This design was run with a modified .lib file in place of the original IHP SG13G2 PDK's. Gate delays, capacitances and power were changed (see the excerpt below), so these are not the results of the original IHP SG13G2. The PDK's .lef, .gds and wire RC files are unchanged.

**src/rtl/bin2bcd_display_if.sv**
```systemverilog
// Bus between the CPU datapath and the bin2bcd_display converter.
// The master side drives start/bin_in; the slave (converter) drives busy/done/ovf/bcd_out.
interface bin2bcd_display_if #(
    parameter int IN_W = 32
);
    // Handshake: start is taken only on an edge where busy is low. While busy is
    // high, start and bin_in are ignored. done pulses for one cycle on the edge
    // that updates bcd_out/ovf. bcd_out holds its value between done pulses.
    logic            start;
    logic [IN_W-1:0] bin_in;
    logic            busy;
    logic            done;
    logic            ovf;
    logic [31:0]     bcd_out;

    modport master (output start, bin_in, input busy, done, ovf, bcd_out);
    modport slave  (input start, bin_in, output busy, done, ovf, bcd_out);
endinterface

```
**src/rtl/bin2bcd_display.sv**
```systemverilog
// Sequential double-dabble binary-to-BCD converter, one bit per clock, feeding DISPLAY_DATA.
// Optional macro BCD_SAT_EN: saturate bcd_out to 99999999 when the value overflows 8 digits.
module bin2bcd_display #(
    parameter int IN_W = 32
) (
    input  logic                  clk,
    input  logic                  rst_n,
    bin2bcd_display_if.slave      bus,
    output logic [1:0]            o_dbg_state
);

    typedef enum logic [1:0] {
        S_IDLE  = 2'd0,
        S_SHIFT = 2'd1,
        S_DONE  = 2'd2
    } state_t;

    state_t          r_state;
    state_t          w_next_state;
    logic [IN_W-1:0] r_sh_bin;
    logic [39:0]     r_scratch;
    logic [39:0]     w_adj;
    logic [5:0]      r_cnt;
    logic            r_busy;
    logic            r_done;
    logic            r_ovf;
    logic [31:0]     r_bcd;
    logic            w_last_shift;

    assign w_last_shift = (r_cnt == 6'(IN_W - 1));

    // A digit is at most 12 after correction, so each 4-bit add never carries out.
    always_comb begin
        w_adj = r_scratch;
        for (int i = 0; i < 10; i++) begin
            if (r_scratch[4*i +: 4] >= 4'd5) begin
                w_adj[4*i +: 4] = r_scratch[4*i +: 4] + 4'd3;
            end
        end
    end

    always_ff @(posedge clk or negedge rst_n) begin
        if (!rst_n) begin
            r_state <= S_IDLE;
        end else begin
            r_state <= w_next_state;
        end
    end

    always_comb begin
        w_next_state = r_state;
        case (r_state)
            S_IDLE:  if (bus.start) w_next_state = S_SHIFT;
            S_SHIFT: if (w_last_shift) w_next_state = S_DONE;
            S_DONE:  w_next_state = S_IDLE;
            default: w_next_state = S_IDLE;
        endcase
    end

    always_ff @(posedge clk or negedge rst_n) begin
        if (!rst_n) begin
            r_sh_bin  <= '0;
            r_scratch <= '0;
            r_cnt     <= '0;
            r_busy    <= 1'b0;
            r_done    <= 1'b0;
            r_ovf     <= 1'b0;
            r_bcd     <= '0;
        end else begin
            r_done <= 1'b0;
            case (r_state)
                S_IDLE: begin
                    if (bus.start) begin
                        r_sh_bin  <= bus.bin_in;
                        r_scratch <= '0;
                        r_cnt     <= '0;
                        r_busy    <= 1'b1;
                    end
                end
                S_SHIFT: begin
                    {r_scratch, r_sh_bin} <= {w_adj[38:0], r_sh_bin, 1'b0};
                    r_cnt                 <= r_cnt + 6'd1;
                end
                S_DONE: begin
`ifdef BCD_SAT_EN
                    r_bcd <= (r_scratch[39:32] != 8'd0) ? 32'h9999_9999 : r_scratch[31:0];
`else
                    r_bcd <= r_scratch[31:0];
`endif
                    r_ovf  <= (r_scratch[39:32] != 8'd0);
                    r_done <= 1'b1;
                    r_busy <= 1'b0;
                end
                default: ;
            endcase
        end
    end

    assign bus.busy    = r_busy;
    assign bus.done    = r_done;
    assign bus.ovf     = r_ovf;
    assign bus.bcd_out = r_bcd;
    assign o_dbg_state = r_state;

endmodule

```
**src/flat_wrapper.sv**
```systemverilog
// flat-port wrapper written by rule: the top's interface ports become plain ports
module bin2bcd_display_flat 
#(
    parameter int IN_W = 32
)
  (clk, rst_n, o_dbg_state, bus_start, bus_bin_in, bus_busy, bus_done, bus_ovf, bus_bcd_out);
  bin2bcd_display_if #(.IN_W(IN_W)) bus_i ();
  input  logic clk;
  input  logic rst_n;
  output logic [1:0] o_dbg_state;
  input wire logic [$bits(bus_i.start)-1:0] bus_start;
  input wire logic [$bits(bus_i.bin_in)-1:0] bus_bin_in;
  output wire logic [$bits(bus_i.busy)-1:0] bus_busy;
  output wire logic [$bits(bus_i.done)-1:0] bus_done;
  output wire logic [$bits(bus_i.ovf)-1:0] bus_ovf;
  output wire logic [$bits(bus_i.bcd_out)-1:0] bus_bcd_out;
  assign bus_i.start = bus_start;
  assign bus_i.bin_in = bus_bin_in;
  assign bus_busy = bus_i.busy;
  assign bus_done = bus_i.done;
  assign bus_ovf = bus_i.ovf;
  assign bus_bcd_out = bus_i.bcd_out;
  bin2bcd_display #(.IN_W(IN_W)) u_core (.clk(clk), .rst_n(rst_n), .bus(bus_i), .o_dbg_state(o_dbg_state));
endmodule
```
**config.mk**
```make
export PLATFORM = ihp-sg13g2
export DESIGN_NAME = bin2bcd_display_flat
export DESIGN_NICKNAME = d
export VERILOG_FILES = /design/src/rtl/bin2bcd_display_if.sv /design/src/rtl/bin2bcd_display.sv /design/src/flat_wrapper.sv
export SDC_FILE = /design/constraint.sdc
export NUM_CORES = 1
export LEC_CHECK = 0
export ABC_CLOCK_PERIOD_IN_PS = 2630
export BUFFER_PORTS_ARGS = -buffer_cell sg13g2_buf_4
export CAP_MARGIN = 0
export CORE_MARGIN = 20
export CORE_UTILIZATION = 45
export DETAILED_ROUTE_END_ITERATION = 12
export LIB_FILES = /design/modified/sg13g2_stdcell_typ_1p20V_25C.lib
export PLACE_DENSITY = 0.66
export SYNTH_ARGS = -nofsm -noshare
export SYNTH_HDL_FRONTEND = slang
export SYNTH_SLANG_ARGS = --single-unit
```
**constraint.sdc**
```tcl
create_clock -name clk -period 2.63 [get_ports clk]
set_clock_uncertainty 0.15 [all_clocks]
set_input_delay 0.263 -clock clk [delete_from_list [all_inputs] [get_ports clk]]
set_output_delay 0.263 -clock clk [all_outputs]
set_load 0.01 [all_outputs]
```
**ihp-sg13g2_excerpts/config.mk**
```make
# From ihp-sg13g2/config.mk (excerpt)
# The design's config.mk overrides what is set with ?=.
export DONT_USE_CELLS += \
sg13g2_lgcp_1 \
sg13g2_sighold \
sg13g2_slgcp_1 \
sg13g2_dfrbp_2
export IO_PLACER_V ?= Metal2
export IO_PLACER_H ?= Metal3
export CORE_MARGIN ?= 17.5
export PLACE_DENSITY ?= 0.65
export MIN_ROUTING_LAYER    ?= Metal2
export MAX_ROUTING_LAYER    ?= Metal5
```
**ihp-sg13g2_excerpts/tech.lef**
```lef
# From ihp-sg13g2/lef/sg13g2_tech.lef (excerpt)
LAYER Metal1
  TYPE ROUTING ;
  DIRECTION HORIZONTAL ;
  PITCH 0.42 ;
  WIDTH 0.16 ;
END Metal1
LAYER Metal2
  TYPE ROUTING ;
  DIRECTION VERTICAL ;
  PITCH 0.48 ;
  WIDTH 0.20 ;
END Metal2
LAYER Metal3
  TYPE ROUTING ;
  DIRECTION HORIZONTAL ;
  PITCH 0.42 ;
  WIDTH 0.20 ;
END Metal3
LAYER Metal4
  TYPE ROUTING ;
  DIRECTION VERTICAL ;
  PITCH 0.48 ;
  WIDTH 0.20 ;
END Metal4
LAYER Metal5
  TYPE ROUTING ;
  DIRECTION HORIZONTAL ;
  PITCH 0.42 ;
  WIDTH 0.20 ;
END Metal5
# From ihp-sg13g2/lef/sg13g2_stdcell.lef (excerpt)
SITE CoreSite
  CLASS CORE ;
  SIZE 0.48 BY 3.78 ;
END CoreSite
```
**ihp-sg13g2_excerpts/setRC.tcl**
```tcl
# From ihp-sg13g2/setRC.tcl (excerpt)
# kohm/um and pF/um, for estimates until the routed wires are extracted.
set_layer_rc -layer Metal2 -resistance 2.53519E-03 -capacitance 1.69121E-04
set_layer_rc -layer Metal3 -resistance 1.54329E-03 -capacitance 1.82832E-04
set_layer_rc -layer Metal4 -resistance 6.31424E-04 -capacitance 1.66454E-04
set_layer_rc -layer Metal5 -resistance 6.84051E-04 -capacitance 8.57431E-05
set_wire_rc -signal -resistance 2.07259E-03 -capacitance 1.73072E-04
set_wire_rc -clock -resistance 2.48603E-03 -capacitance 1.44812E-04
```
**ihp-sg13g2_excerpts/modified/cells.lib**
```liberty
/* Modified .lib (not the original IHP SG13G2 values) */
/* Excerpt of the modified library that the flow read. Cells: for some kinds of gate, the type with
   the most instances after synthesis (run 1). It also covers part of the worst setup path after
   layout (run 1). Some of that path's arcs have their delay table, with only the index points near
   the path's slews and loads. Of an arc's conditions, only those that set its delay on the path are
   kept. Further tables are examples, with their first few index points only. Everything else is
   left out. */
/* /design/modified/sg13g2_stdcell_typ_1p20V_25C.lib (modified) */
library (sg13g2_stdcell_typ_1p20V_25C) {
  delay_model : table_lookup;
  capacitive_load_unit (1,pf);
  leakage_power_unit : "1pW";
  time_unit : "1ns";
  voltage_unit : "1V";
  nom_voltage : 1.2;
  power_lut_template (POWER_7x7ds1) {
    variable_1 : input_transition_time;
    variable_2 : total_output_net_capacitance;
  }
  lu_table_template (TIMING_DELAY_7x7ds1) {
    variable_1 : input_net_transition;
    variable_2 : total_output_net_capacitance;
  }
  power_lut_template (passive_POWER_7x1ds1) {
    variable_1 : input_transition_time;
  }
  cell (sg13g2_a21oi_1) {
    area : 9.072;
    cell_leakage_power : 65.2519;
    pin (Y) {
      direction : "output";
      function : "!((A1*A2)+B1)";
      timing () {
        related_pin : "B1";
        timing_sense : negative_unate;
        timing_type : combinational;
        when : "(A1 * !A2)";
        cell_fall (TIMING_DELAY_7x7ds1) {
          index_1 ("0.0186, 0.0966");
          index_2 ("0.001, 0.0234");
          values ( \
            "0.0218159, 0.072866", \
            "0.0431675, 0.118113" \
          );
        }
      }
    }
    pin (A1) {
      direction : "input";
      capacitance : 0.00343587;
    }
    pin (A2) {
      direction : "input";
      capacitance : 0.00347642;
    }
    pin (B1) {
      direction : "input";
      capacitance : 0.00328125;
    }
  }
  cell (sg13g2_and2_1) {
    area : 9.072;
    cell_leakage_power : 63.3006;
    pin (X) {
      direction : "output";
      function : "(A*B)";
      timing () {
        related_pin : "B";
        timing_sense : positive_unate;
        timing_type : combinational;
        cell_rise (TIMING_DELAY_7x7ds1) {
          index_1 ("0.0966, 0.174");
          index_2 ("0.001, 0.0234, 0.039");
          values ( \
            "0.0916038, 0.154273, 0.193554", \
            "0.110574, 0.174321, 0.213654" \
          );
        }
      }
    }
    pin (A) {
      direction : "input";
      capacitance : 0.00254256;
    }
    pin (B) {
      direction : "input";
      capacitance : 0.00253612;
    }
  }
  cell (sg13g2_buf_1) {
    area : 7.2576;
    cell_leakage_power : 55.1585;
    pin (X) {
      direction : "output";
      function : "A";
      timing () {
        related_pin : "A";
        timing_sense : positive_unate;
        timing_type : combinational;
        cell_rise (TIMING_DELAY_7x7ds1) {
          index_1 ("0.0186, 0.0966, 0.174, 0.3294");
          index_2 ("0.001, 0.0234, 0.039, 0.0648");
          values ( \
            "0.0452278, 0.104937, 0.144591, 0.210045", \
            "0.0755066, 0.135797, 0.175516, 0.240868", \
            "0.0944471, 0.155409, 0.195052, 0.260514", \
            "0.120946, 0.184461, 0.224029, 0.289195" \
          );
        }
      }
    }
    pin (A) {
      direction : "input";
      capacitance : 0.00203705;
    }
  }
  cell (sg13g2_dfrbpq_1) {
    area : 48.9888;
    cell_leakage_power : 265.468;
    pin (Q) {
      direction : "output";
      function : "IQ";
      timing () {
        related_pin : "CLK";
        timing_sense : non_unate;
        timing_type : rising_edge;
        cell_rise (TIMING_DELAY_7x7ds1) {
          index_1 ("0.0186, 0.0966");
          index_2 ("0.0234, 0.039");
          values ( \
            "0.210478, 0.251628", \
            "0.246717, 0.287977" \
          );
        }
      }
    }
    pin (CLK) {
      direction : "input";
      capacitance : 0.0026035;
      internal_power () {
        rise_power (passive_POWER_7x1ds1) {
          index_1 ("0.0186, 0.0966, 0.174");
          values ( \
            "0.0101631, 0.00980766, 0.00983195" \
          );
        }
      }
    }
    pin (D) {
      direction : "input";
      capacitance : 0.00133444;
    }
    pin (RESET_B) {
      direction : "input";
      capacitance : 0.00478146;
    }
    ff (IQ,IQN) {
      clear : "RESET_B'";
      clocked_on : "CLK";
      next_state : "D";
    }
  }
  cell (sg13g2_inv_1) {
    area : 5.4432;
    cell_leakage_power : 49.1425;
    pin (Y) {
      direction : "output";
      function : "!(A)";
      timing () {
        related_pin : "A";
        timing_sense : negative_unate;
        timing_type : combinational;
        cell_rise (TIMING_DELAY_7x7ds1) {
          index_1 ("0.0186, 0.0966");
          index_2 ("0.001, 0.0234, 0.039");
          values ( \
            "0.0176856, 0.0730113, 0.110198", \
            "0.0342567, 0.109546, 0.148214" \
          );
        }
      }
    }
    pin (A) {
      direction : "input";
      capacitance : 0.00332624;
    }
  }
  cell (sg13g2_mux2_1) {
    area : 18.144;
    cell_leakage_power : 155.194;
    pin (X) {
      direction : "output";
      function : "(!S*A0)+(S*A1)";
      timing () {
        related_pin : "A0";
        timing_sense : positive_unate;
        timing_type : combinational;
        cell_rise (TIMING_DELAY_7x7ds1) {
          index_1 ("0.0186, 0.0966, 0.174");
          index_2 ("0.001, 0.0234, 0.039");
          values ( \
            "0.0482127, 0.0913093, 0.118398", \
            "0.0698852, 0.113185, 0.140333", \
            "0.0846331, 0.128478, 0.155713" \
          );
        }
      }
      internal_power () {
        related_pin : "S";
        rise_power (POWER_7x7ds1) {
          index_1 ("0.0186, 0.0966");
          index_2 ("0.001, 0.0234");
          values ( \
            "0.00816909, 0.00851163", \
            "0.00808689, 0.00841206" \
          );
        }
      }
    }
    pin (A0) {
      direction : "input";
      capacitance : 0.00244688;
    }
    pin (A1) {
      direction : "input";
      capacitance : 0.00253846;
    }
    pin (S) {
      direction : "input";
      capacitance : 0.00444427;
    }
  }
  cell (sg13g2_nand2_1) {
    area : 7.2576;
    cell_leakage_power : 47.9349;
    pin (Y) {
      direction : "output";
      function : "!(A*B)";
      timing () {
        related_pin : "A";
        timing_sense : negative_unate;
        timing_type : combinational;
        cell_rise (TIMING_DELAY_7x7ds1) {
          index_1 ("0.0186, 0.0966, 0.174");
          index_2 ("0.001, 0.0234");
          values ( \
            "0.0172657, 0.0660138", \
            "0.0332163, 0.0984299", \
            "0.0411763, 0.124114" \
          );
        }
      }
    }
    pin (A) {
      direction : "input";
      capacitance : 0.00288593;
    }
    pin (B) {
      direction : "input";
      capacitance : 0.00297812;
    }
  }
  cell (sg13g2_nor2_1) {
    area : 7.2576;
    cell_leakage_power : 54.7295;
    pin (Y) {
      direction : "output";
      function : "!(A+B)";
    }
    pin (A) {
      direction : "input";
      capacitance : 0.00322312;
    }
    pin (B) {
      direction : "input";
      capacitance : 0.0030942;
    }
  }
  cell (sg13g2_nor2b_1) {
    area : 9.072;
    pin (Y) {
      direction : "output";
      function : "!(A+!B_N)";
      timing () {
        related_pin : "B_N";
        timing_sense : positive_unate;
        timing_type : combinational;
        cell_rise (TIMING_DELAY_7x7ds1) {
          index_1 ("0.0186, 0.0966, 0.174, 0.3294");
          index_2 ("0.001, 0.0234, 0.039");
          values ( \
            "0.0560747, 0.158495, 0.228535", \
            "0.0822346, 0.184848, 0.255104", \
            "0.0990514, 0.201806, 0.272036", \
            "0.122975, 0.226351, 0.296744" \
          );
        }
      }
    }
    pin (A) {
      direction : "input";
      capacitance : 0.00309889;
    }
    pin (B_N) {
      direction : "input";
      capacitance : 0.00240189;
    }
  }
  cell (sg13g2_o21ai_1) {
    area : 9.072;
    cell_leakage_power : 119.042;
    pin (Y) {
      direction : "output";
      function : "!((A1+A2)*B1)";
      timing () {
        related_pin : "A2";
        timing_sense : negative_unate;
        timing_type : combinational;
        cell_rise (TIMING_DELAY_7x7ds1) {
          index_1 ("0.0186, 0.0966, 0.174");
          index_2 ("0.001, 0.0234");
          values ( \
            "0.0602383, 0.222855", \
            "0.0905343, 0.259552", \
            "0.111798, 0.295399" \
          );
        }
      }
      internal_power () {
        related_pin : "B1";
        rise_power (POWER_7x7ds1) {
          index_1 ("0.0186, 0.0966");
          index_2 ("0.001, 0.0234, 0.039");
          values ( \
            "0.00176066, 0.00229458, 0.00228666", \
            "0.00160122, 0.0020492, 0.00208971" \
          );
        }
      }
    }
    pin (A1) {
      direction : "input";
      capacitance : 0.00296696;
    }
    pin (A2) {
      direction : "input";
      capacitance : 0.00293973;
    }
    pin (B1) {
      direction : "input";
      capacitance : 0.00282447;
    }
  }
  cell (sg13g2_or2_1) {
    area : 9.072;
    cell_leakage_power : 64.3412;
    pin (X) {
      direction : "output";
      function : "(A+B)";
      timing () {
        related_pin : "A";
        timing_sense : positive_unate;
        timing_type : combinational;
        cell_rise (TIMING_DELAY_7x7ds1) {
          index_1 ("0.0186, 0.0966, 0.174");
          index_2 ("0.001, 0.0234");
          values ( \
            "0.0614397, 0.133352", \
            "0.101948, 0.174431", \
            "0.128072, 0.201502" \
          );
        }
      }
    }
    pin (A) {
      direction : "input";
      capacitance : 0.00261688;
    }
    pin (B) {
      direction : "input";
      capacitance : 0.00243495;
    }
  }
  cell (sg13g2_xnor2_1) {
    area : 14.5152;
    cell_leakage_power : 132.442;
    pin (Y) {
      direction : "output";
      function : "!(A^B)";
      timing () {
        related_pin : "A";
        timing_sense : non_unate;
        timing_type : combinational;
        cell_rise (TIMING_DELAY_7x7ds1) {
          index_1 ("0.0186, 0.0966, 0.174");
          index_2 ("0.001, 0.0234, 0.039");
          values ( \
            "0.0467806, 0.160317, 0.237658", \
            "0.0704665, 0.187981, 0.265636", \
            "0.0851806, 0.211876, 0.290201" \
          );
        }
      }
    }
    pin (A) {
      direction : "input";
      capacitance : 0.00618397;
    }
    pin (B) {
      direction : "input";
      capacitance : 0.00559714;
    }
  }
}
```
Results with the modified .lib:
* The excerpt's cells in the synthesized netlist (run 1)
** Cells by type
- dfrbpq_1 :: number 115, area 5633.7 um2
- o21ai_1 :: number 77, area 698.5 um2
- nand2_1 :: number 61, area 442.7 um2
- a21oi_1 :: number 51, area 462.7 um2
- and2_1 :: number 32, area 290.3 um2
- mux2_1 :: number 31, area 562.5 um2
- buf_1 :: number 30, area 217.7 um2
- nor2_1 :: number 27, area 196.0 um2
- inv_1 :: number 25, area 136.1 um2
- xnor2_1 :: number 11, area 159.7 um2
- or2_1 :: number 11, area 99.8 um2
- nor2b_1 :: number 2, area 18.1 um2
- types not in the excerpt (15) :: number 106, area 1289.4 um2
- total :: number 579, area 10207.2 um2

* Worst setup path after layout (run 1), arc by arc
With extracted wires. A load is pins plus wire; the timer also models wire resistance, so a delay can differ from the table's value at that load.
** Launch
- Path type :: register to register
- Launch clock arrival :: 0.3055 ns
** Arcs
- dfrbpq_1 :: arc CLK to Q, edges rise to rise, wire delay to the input 0.0000 ns, input transition 0.0197 ns, load capacitance 0.0349 pF, cell delay 0.2411 ns, arrival at the output 0.5466 ns
- nor2b_1 :: arc B_N to Y, edges rise to rise, wire delay to the input 0.0002 ns, input transition 0.1393 ns, load capacitance 0.0330 pF, cell delay 0.2372 ns, arrival at the output 0.7839 ns
- buf_1 :: arc A to X, edges rise to rise, wire delay to the input 0.0004 ns, input transition 0.2212 ns, load capacitance 0.0210 pF, cell delay 0.1576 ns, arrival at the output 0.9419 ns
- buf_1 :: arc A to X, edges rise to rise, wire delay to the input 0.0001 ns, input transition 0.0865 ns, load capacitance 0.0202 pF, cell delay 0.1230 ns, arrival at the output 1.0650 ns
- buf_1 :: arc A to X, edges rise to rise, wire delay to the input 0.0002 ns, input transition 0.0819 ns, load capacitance 0.0439 pF, cell delay 0.1816 ns, arrival at the output 1.2467 ns
- and2_1 :: arc B to X, edges rise to rise, wire delay to the input 0.0004 ns, input transition 0.1672 ns, load capacitance 0.0046 pF, cell delay 0.1190 ns, arrival at the output 1.3662 ns
- a21oi_1 :: arc B1 to Y, edges rise to fall, wire delay to the input 0.0000 ns, input transition 0.0315 ns, load capacitance 0.0058 pF, cell delay 0.0370 ns, arrival at the output 1.4032 ns
- o21ai_1 :: arc A2 to Y, edges fall to rise, wire delay to the input 0.0001 ns, input transition 0.0630 ns, load capacitance 0.0030 pF, cell delay 0.0926 ns, arrival at the output 1.4958 ns
** At the end point
- Arrival :: 1.4958 ns
- Data required time :: 2.6626 ns
- Slack :: 1.1668 ns

Results with the modified .lib:
==> results.ini, run 1 <==
[clocking]
cts_resized = 0
cts_setup_buffers = 0
cts-root-buf = buf_8
cts_buffers = 49
clock-sinks = 115
cts_buffer_depth = 3
clk_latency_ns = 0.31
clkTransAtPathRegs_ns = 0.02
cts_tree = built
cts-htree-levels = 5

[place]
portBuffers = 71
place_congestion = 0.532
hpwl_um = 12400
dp_worst_setup_slack_ns = 1.15
postPlaceCellArea_um2 = 10900

[pwr]
switching_share_pct = 23.2
p_leak_nw = 473
p_total_w = 0.00687
p_switching_w = 0.00159
p_int_w = 0.00528
comb_power_share_pct = 18.8
power.share.sequential_pct = 47.1
ir_worst_vdd_uv = 4130
clkPwrFrac_pct = 34.1
power.density_nw_per_um2 = 537

[timing]
slew_headroom_pct = 90.8
period_needed_ns = 1.46
drv_fanout = 1
worstMarginPinSlew_ns = 0.230
fmax_ghz = 0.683
timing.hold.ws_ns = 0.0124
rsz0062_at_grt = false
period_share_pct = 55.6
setup_tns_ns = 0
fin_ws_ns = 1.17
hold_violations = 0
setup_viol = 0
slew_violations = 0

[die]
nWellTaps = 0
die_w_um = 191
die_y_um = 191
dieArea_um2 = 36300
pin_count = 72
core_area_um2 = 22100
row_count = 39
start_util_pct = 46.1

[global_route]
antenna_found_initial = 0
gr-total-overflow = 0
grt_max_degree = 17
grt_pass1_wl_um = 28000
grt_usage_pct = 6.54
grt_pass1_vias = 4441

[yosys]
syn_area_per_cell_um2 = 17.6
synth_top_cell_by_area = dfrbpq_1
synth-simple-area-share_pct = 14.8
synth_top_area_share_pct = 55.2
synth-seq-cells = 115
synth_mux_area_share_pct = 5.51
ys_seq_area_share_pct = 55.2
synth_area_leaders = dfrbpq_1, o21ai_1, mux2_1
synth_cells = 579
synth.distinct_cells = 27
synth_ff_type = dfrbpq_1
synth_compound_area_share_pct = 14.1
synthesis.area_um2 = 10200
ys.warnings.count = 1
synth_comb_area_leader = simple AND/OR/NAND/NOR gates
synthXorXnorAreaFrac_pct = 1.56
syn_nets = 614

[final_layout]
drive_gt1_share_pct = 18.6
area_delta_synth_final_pct = 25.4
num_antenna_cells = 0
fillCellCount = 1137
final_area_um2 = 12800
fin_nets = 749

[min_path]
hold_class = in -> reg

[routing]
vias = 4303
wl_per_cell_um = 23.6
ant_nets = 0
drc = 0
wl_um = 17100
dr.pass1.iters = 4
avgViaCountPerCell = 5.94
drt_iter0_markers = 168

[critical_path]
crit_required_ns = 2.66
crit_fanout = 8
startpoint_type = register
critPathCaptureType = register
worstSetupPathType = reg -> reg
cp_data_arrival_time_ns = 1.50

[run]
maxCapViolCount = 0

[outcome]
violations = max-fanout violations
outcome = finished, violations left

[registers in the layout (all words and copies together) (netlist names)]
signal              cells
u_core.bus.ovf          1
u_core.r_cnt            6
u_core.bus.bcd_out     32
u_core.bus.done         1
u_core.r_scratch       40
u_core.o_dbg_state      2
u_core.bus.busy         1
u_core.r_sh_bin        32
[layout by cell type, fill, tap and decap left out, types with 2 or more instances in the layout]
cell	instances
nand2b_1	14
xnor2_1	11
nor2_1	27
nand2_1	61
o21ai_1	77
buf_16	16
nor3_1	18
a21oi_1	51
nand3_1	10
nor2b_1	2
a22oi_1	16
and2_1	32
dfrbpq_1	115
buf_4	71
a21o_1	7
buf_8	33
buf_2	13
mux2_1	31
or2_1	11
inv_1	25
nand4_1	3
buf_1	59
dlygate4sd3_1	17
[power groups by stage]
stage                     combinational, W  sequential (W)  clock (W)
after CTS                          0.00130         0.00324    0.00237
after floorplan                    0.00124         0.00304          0
after global routing               0.00146         0.00330    0.00246
final                              0.00129         0.00324    0.00234
after detailed placement           0.00127         0.00325          0
after global placement             0.00123         0.00324          0
[critical path: stages, from the launching register on]
cell and delay, ns:
dfrbpq_1 0.24, nor2b_1 0.24, buf_1 0.16, buf_1 0.12, buf_1 0.18, and2_1 0.12
a21oi_1 0.04, o21ai_1 0.09
[cell families (layout without fill, tap and decap cells)]
family	Yosys count	in the layout
buf+inv	88	234
mux	31	31
simple gates	182	182
flops	115	115
xor+xnor	11	11
compound gates	152	152
[metal layers]
metal	up-vias	GRT usage, %	wire, um	share of wire [%]
Metal5	-	0	0	0
Metal4	0	0	254	1.5
Metal3	69	10.7	7860	46
Metal2	1928	16.0	8980	53
Metal1	2306	-	-	-
[synth_stat cells, drive strengths merged (11+ instances only)]
| master | n |
|---|---|
| dfrbpq | 115 |
| o21ai | 77 |
| mux2 | 31 |
| and2 | 32 |
| a21oi | 51 |
| nor3 | 19 |
| buf | 63 |
| nor2 | 28 |
| or2 | 11 |
| nand2 | 61 |
| nand2b | 14 |
| xnor2 | 11 |
| a22oi | 16 |
| inv | 25 |
[repair_timing]
action                                  CTS  global route
hold buffers                             17             0
hold endpoints to repair                 19             0
endpoints found under the setup margin    0             0
[final cells by class]
cell class	instances	area (um2)	share of cell area [%]
Clock buffer	62	1620	12.7
Inverter	25	136	1.06
Sequential cell	115	5630	44.0
Timing Repair Buffer	147	1740	13.6
Multi-Input combinational cell	376	3680	28.7
[worst paths after layout]
path                                       start                   to  slack, ns  cells past startpoint
min in group asynchronous                  rst_n  u_core.r_sh_bin[20]       0.33                      2
max in group asynchronous                  rst_n      u_core.r_cnt[4]       1.29                      6
hold / removal                    bus_bin_in[30]  u_core.r_sh_bin[30]       0.01                      3
setup / recovery           u_core.o_dbg_state[0]  u_core.r_sh_bin[17]       1.17                      7
hold reg to reg              u_core.r_sh_bin[26]  u_core.r_sh_bin[26]       0.11                      2
setup reg to reg           u_core.o_dbg_state[0]  u_core.r_sh_bin[17]       1.17                      7
[per-stage QoR]
step / std cells / utilization (%)
floorplan: 579 / -
global placement: 646 / 49.2
detailed placement: 646 / 49.2
CTS: 725 / 57.8
global route: 725 / 57.8
finish: 725 / 57.8
No activity file was read; power rests on OpenSTA's default activity.
==> inputs of run 2 (changes only) <==
- ABC_CLOCK_PERIOD_IN_PS: 2630 -> 1400
- clock period: 2.63 -> 1.4 ns (I/O delays scaled with it)
Results with the modified .lib:
==> results.ini, run 2 (same netlist as run 1, synthesis figures left out) <==
[clocking]
clk_latency_ns = 0.31  ; about the same
cts-root-buf = buf_8  ; unchanged
cts_buffer_depth = 3  ; unchanged
cts-htree-levels = 5  ; unchanged
cts_buffers = 49  ; unchanged
clkTransAtPathRegs_ns = 0.02  ; about the same
clock-sinks = 115  ; unchanged
cts_tree = built  ; unchanged
cts_resized = 0  ; unchanged
cts_setup_buffers = 0  ; unchanged

[pwr]
p_total_w = 0.0131  ; was 0.00687 W
power.density_nw_per_um2 = 985  ; was 537 nW/um2
ir_worst_vdd_uv = 8840  ; was 4130 uV
p_leak_nw = 457  ; was 473 nW

[critical_path]
reg2reg_to = u_core.r_sh_bin[11]  ; was u_core.r_sh_bin[17]
worstPathBufferInverterCount = 4  ; was 3
crit_fanout = 8  ; unchanged
cp_cell_sequence = nor2_2, or2_1, buf_2, buf_2, buf_1, buf_1, o21ai_1  ; was nor2b_1, buf_1, buf_1, buf_1, and2_1, a21oi_1, o21ai_1
cp_data_arrival_time_ns = 1.32  ; was 1.50 ns
critPathCaptureType = register  ; unchanged
reg2regPathDepth = 7  ; unchanged
worstSetupPathType = reg -> reg  ; unchanged
startpoint_type = register  ; unchanged
reg2reg_from = u_core.o_dbg_state[0]  ; unchanged
critPathTopFamily = buffers and inverters  ; unchanged
r2r_slack_ns = 0.11  ; was 1.17 ns
crit_required_ns = 1.43  ; was 2.66 ns
crit_path_top_delay_cell = dfrbpq_1  ; unchanged
slowest_delay_ns = 0.24  ; about the same

[timing]
slew_violations = 0  ; unchanged
setup_tns_ns = 0  ; unchanged
period_share_pct = 92.3  ; was 55.6%
drv_fanout = 1  ; unchanged
setup_viol = 0  ; unchanged
fin_ws_ns = 0.107  ; was 1.17 ns
period_needed_ns = 1.29  ; was 1.46 ns
fmax_ghz = 0.774  ; was 0.683 GHz
rsz0062_at_grt = false  ; unchanged
slew_headroom_pct = 91.9  ; was 90.8%
worstMarginPinSlew_ns = 0.202  ; was 0.230 ns
hold_violations = 0  ; unchanged

[die]
die_w_um = 191  ; unchanged
die_y_um = 191  ; unchanged
start_util_pct = 46.1  ; unchanged
pin_count = 72  ; unchanged
dieArea_um2 = 36300  ; unchanged
core_area_um2 = 22100  ; unchanged
row_count = 39  ; unchanged
nWellTaps = 0  ; unchanged

[final_layout]
num_antenna_cells = 0  ; unchanged
largest_reg_flops = 40  ; unchanged
area_delta_synth_final_pct = 30.1  ; was 25.4%
post-route-util_pct = 59.9  ; was 57.8%
fin_nets = 786  ; was 749
drive_gt1_share_pct = 19.4  ; was 18.6%
largest-register = u_core.r_scratch  ; unchanged
final_cell_mix = dfrbpq_1, o21ai_1, buf_4  ; unchanged
layout.cells.most_common = dfrbpq_1  ; unchanged
final_area_um2 = 13300  ; was 12800 um2

[run]
maxCapViolCount = 0  ; unchanged

[global_route]
grt_pass1_vias = 4648  ; was 4441
grt_max_degree = 17  ; unchanged
antenna_found_initial = 0  ; unchanged
gr-total-overflow = 0  ; unchanged
grt_pass1_wl_um = 29500  ; was 28000 um
grt_usage_pct = 6.88  ; was 6.54%

[place]
dp_worst_setup_slack_ns = 0.120  ; was 1.15 ns
hpwl_um = 13200  ; was 12400 um
portBuffers = 71  ; unchanged
place_congestion = 0.527  ; was 0.532
postPlaceCellArea_um2 = 11100  ; was 10900 um2

[min_path]
hold_class = in -> async  ; was in -> reg

[routing]
drt_iter0_markers = 166  ; was 168
dr.pass1.iters = 4  ; unchanged
wl_per_cell_um = 24.1  ; was 23.6 um
vias = 4485  ; was 4303
ant_nets = 0  ; unchanged
wl_um = 18400  ; was 17100 um
drc = 0  ; unchanged
avgViaCountPerCell = 5.89  ; was 5.94

[outcome]
violations = max-fanout violations  ; unchanged
outcome = finished, violations left  ; unchanged

-- run 2: cell types whose count changed in the layout (fill, tap and decap cells not counted) --
cell | previous run | this run
buf_1 | 59 | 67
buf_2 | 13 | 23
dlygate4sd3_1 | 17 | 33
buf_8 | 33 | 35
buf_4 | 71 | 72
-- run 2: where the power goes --
group | total, W | internal, W | switching (W)
Combinational | 0.00257 | 0.00135 | 0.00122
Sequential | 0.00609 | 0.00545 | 0.000640
Clock | 0.00442 | 0.00319 | 0.00122
Total | 0.0131 | 0.00999 | 0.00308
-- run 2: worst max path at each step --
| stage | startpoint | endpoint | depth (start not counted) |
|---|---|---|---|
| global placement | u_core.o_dbg_state[0] | u_core.r_scratch[2] | 7 |
| global route | u_core.o_dbg_state[0] | u_core.r_sh_bin[11] | 7 |
| CTS | u_core.o_dbg_state[0] | u_core.r_sh_bin[11] | 7 |
| detailed placement | u_core.o_dbg_state[0] | u_core.r_sh_bin[11] | 7 |
| floorplan | u_core.o_dbg_state[0] | u_core.r_cnt[4] | 7 |
| finish | u_core.o_dbg_state[0] | u_core.r_sh_bin[11] | 7 |
-- run 2: cell type report --
class / instances / area, um2
flip-flops and latches: 115 / 5630
multi-input cells: 376 / 3680
clock buffers: 62 / 1620
inverters: 25 / 136
fillers: 1094 / 8870
repair buffers: 184 / 2210
-- run 2: worst reg2reg max path, stage by stage (launching register included) --
cell,delay [ns]
dfrbpq_1,0.24
nor2_2,0.06
or2_1,0.19
buf_2,0.14
buf_2,0.08
buf_1,0.12
buf_1,0.08
o21ai_1,0.10
-- run 2: what timing repair did --
action | in CTS | in global routing
hold endpoints to repair | 38 | 0
hold buffers | 33 | 0
endpoints found under the setup margin | 0 | 0
-- run 2: metal layers --
layer / share of wire (%) / wire length [um] / global-route usage [%]
Metal2: 55 / 10000 / 17.4
Metal3: 45 / 8170 / 10.8
Metal4: 0.92 / 169 / 0
Metal5: 0 / 0 / 0
-- run 2: metrics by stage --
stage	hold slack, ns	std cells
6_report	0.00383	762
5_1_grt	0.00598	762
4_1_cts	0.00119	762
3_5_place_dp	0.103	667
3_3_place_gp	0.100	664
2_1_floorplan	0.0822	579
==> inputs of run 3 (changes only) <==
- MAX_ROUTING_LAYER: default -> Metal4
Results with the modified .lib:
==> results.ini, run 3 (same netlist as run 1, synthesis figures left out) <==
[min_path]
hold_class = in -> async  ; unchanged

[final_layout]
layout.cells.most_common = dfrbpq_1  ; unchanged
area_delta_synth_final_pct = 30.1  ; unchanged
fin_nets = 786  ; unchanged
final_cell_mix = dfrbpq_1, o21ai_1, buf_4  ; unchanged
largest_reg_flops = 40  ; unchanged
num_antenna_cells = 0  ; unchanged
fillCellCount = 1094  ; unchanged
drive_gt1_share_pct = 19.4  ; unchanged
final_area_um2 = 13300  ; unchanged
largest-register = u_core.r_scratch  ; unchanged
post-route-util_pct = 59.9  ; unchanged

[place]
postPlaceCellArea_um2 = 11100  ; unchanged
portBuffers = 71  ; unchanged
place_congestion = 0.655  ; was 0.527
hpwl_um = 13200  ; unchanged

[critical_path]
worstPathBufferInverterCount = 4  ; unchanged
crit_fanout = 8  ; unchanged
slowest_delay_ns = 0.24  ; about the same
cp_cell_sequence = nor2_2, or2_1, buf_2, buf_2, buf_1, buf_1, o21ai_1  ; unchanged
critPathCaptureType = register  ; unchanged
critPathTopFamily = buffers and inverters  ; unchanged
worstSetupPathType = reg -> reg  ; unchanged
cp_data_arrival_time_ns = 1.32  ; about the same
crit_required_ns = 1.43  ; about the same
crit_path_top_delay_cell = dfrbpq_1  ; unchanged
startpoint_type = register  ; unchanged

[timing]
slew_headroom_pct = 91.6  ; was 91.9%
period_share_pct = 92.4  ; was 92.3%
setup_viol = 0  ; unchanged
setup_tns_ns = 0  ; unchanged
rsz0062_at_grt = false  ; unchanged
fmax_ghz = 0.773  ; was 0.774 GHz
period_needed_ns = 1.29  ; about the same
slew_violations = 0  ; unchanged
drv_fanout = 1  ; unchanged
worstMarginPinSlew_ns = 0.210  ; was 0.202 ns
timing.hold.ws_ns = -0.000796  ; was 0.00383 ns
hold_violations = 1  ; was 0

[die]
pin_count = 72  ; unchanged
die_w_um = 191  ; unchanged
nWellTaps = 0  ; unchanged
core_area_um2 = 22100  ; unchanged
die_y_um = 191  ; unchanged
start_util_pct = 46.1  ; unchanged
row_count = 39  ; unchanged
dieArea_um2 = 36300  ; unchanged

[routing]
wl_per_cell_um = 24.1  ; unchanged
drc = 0  ; unchanged
dr.pass1.iters = 4  ; unchanged
avgViaCountPerCell = 5.92  ; was 5.89
drt_iter0_markers = 159  ; was 166
vias = 4509  ; was 4485
ant_nets = 0  ; unchanged
wl_um = 18400  ; unchanged

[outcome]
violations = negative hold slack, max-fanout violations  ; was max-fanout violations
outcome = finished, violations left  ; unchanged

[clocking]
cts-root-buf = buf_8  ; unchanged
cts-htree-levels = 5  ; unchanged
clock-sinks = 115  ; unchanged
clk_latency_ns = 0.31  ; about the same
cts_resized = 0  ; unchanged
cts_tree = built  ; unchanged
cts_buffer_depth = 3  ; unchanged
cts_buffers = 49  ; unchanged
clkTransAtPathRegs_ns = 0.02  ; about the same

[pwr]
power.density_nw_per_um2 = 985  ; about the same
p_leak_nw = 457  ; unchanged
ir_worst_vdd_uv = 8860  ; was 8840 uV

[run]
maxCapViolCount = 0  ; unchanged

[global_route]
antenna_found_initial = 0  ; unchanged
gr-total-overflow = 0  ; unchanged
grt_usage_pct = 9.56  ; was 6.88%
grt_pass1_vias = 4687  ; was 4648
grt_pass1_wl_um = 29600  ; was 29500 um
grt_max_degree = 17  ; unchanged

-- run 3: cell counts in the layout (fill, tap and decap cells not counted) --
No cell type changed its count.
-- run 3: final cells by class --
| cell class | count | area [um2] | share of cell area (%) |
|---|---|---|---|
| sequential | 115 | 5630 | 42.4 |
| multi-input combinational | 376 | 3680 | 27.7 |
| timing repair buffer | 184 | 2210 | 16.6 |
| clock buffer | 62 | 1620 | 12.2 |
| inverter | 25 | 136 | 1.03 |
-- run 3: per-layer routing --
layer	routed length, um	track usage, %	vias to the layer above
Metal5	0	-	-
Metal4	170	0	0
Metal2	10000	17.4	2070
Metal1	-	-	2381
Metal3	8180	10.9	58
-- run 3: worst paths after layout --
kind                                  startpoint                      to  slack [ns]  depth (start not counted)
hold / removal                             rst_n     u_core.r_sh_bin[22]     -0.0008                          2
min in group clk             u_core.r_sh_bin[25]     u_core.r_sh_bin[25]        0.11                          2
hold reg to reg              u_core.r_sh_bin[25]     u_core.r_sh_bin[25]        0.11                          2
max in group asynchronous                  rst_n  u_core.bus.bcd_out[18]        0.79                          3
setup reg to reg           u_core.o_dbg_state[0]     u_core.r_sh_bin[11]        0.11                          7
setup / recovery           u_core.o_dbg_state[0]     u_core.r_sh_bin[11]        0.11                          7
-- run 3: timing repair --
action,in CTS,in global routing
hold buffers,33,0
hold endpoints to repair,38,0
setup buffers,0,0
-- run 3: report_power, final --
part	switching [W]	internal, W	total (W)
clock	0.00123	0.00319	0.00442
sequential	0.000635	0.00545	0.00609
combinational	0.00122	0.00135	0.00257
-- run 3: per-stage QoR --
stage	power [W]	std cells	worst slack (ns)
4_1_cts	0.0131	762	0.104
3_3_place_gp	0.00846	664	0.251
6_report	0.0131	762	0.106
3_5_place_dp	0.00860	667	0.120
2_1_floorplan	0.00804	579	0.399
5_1_grt	0.0137	762	0.0259
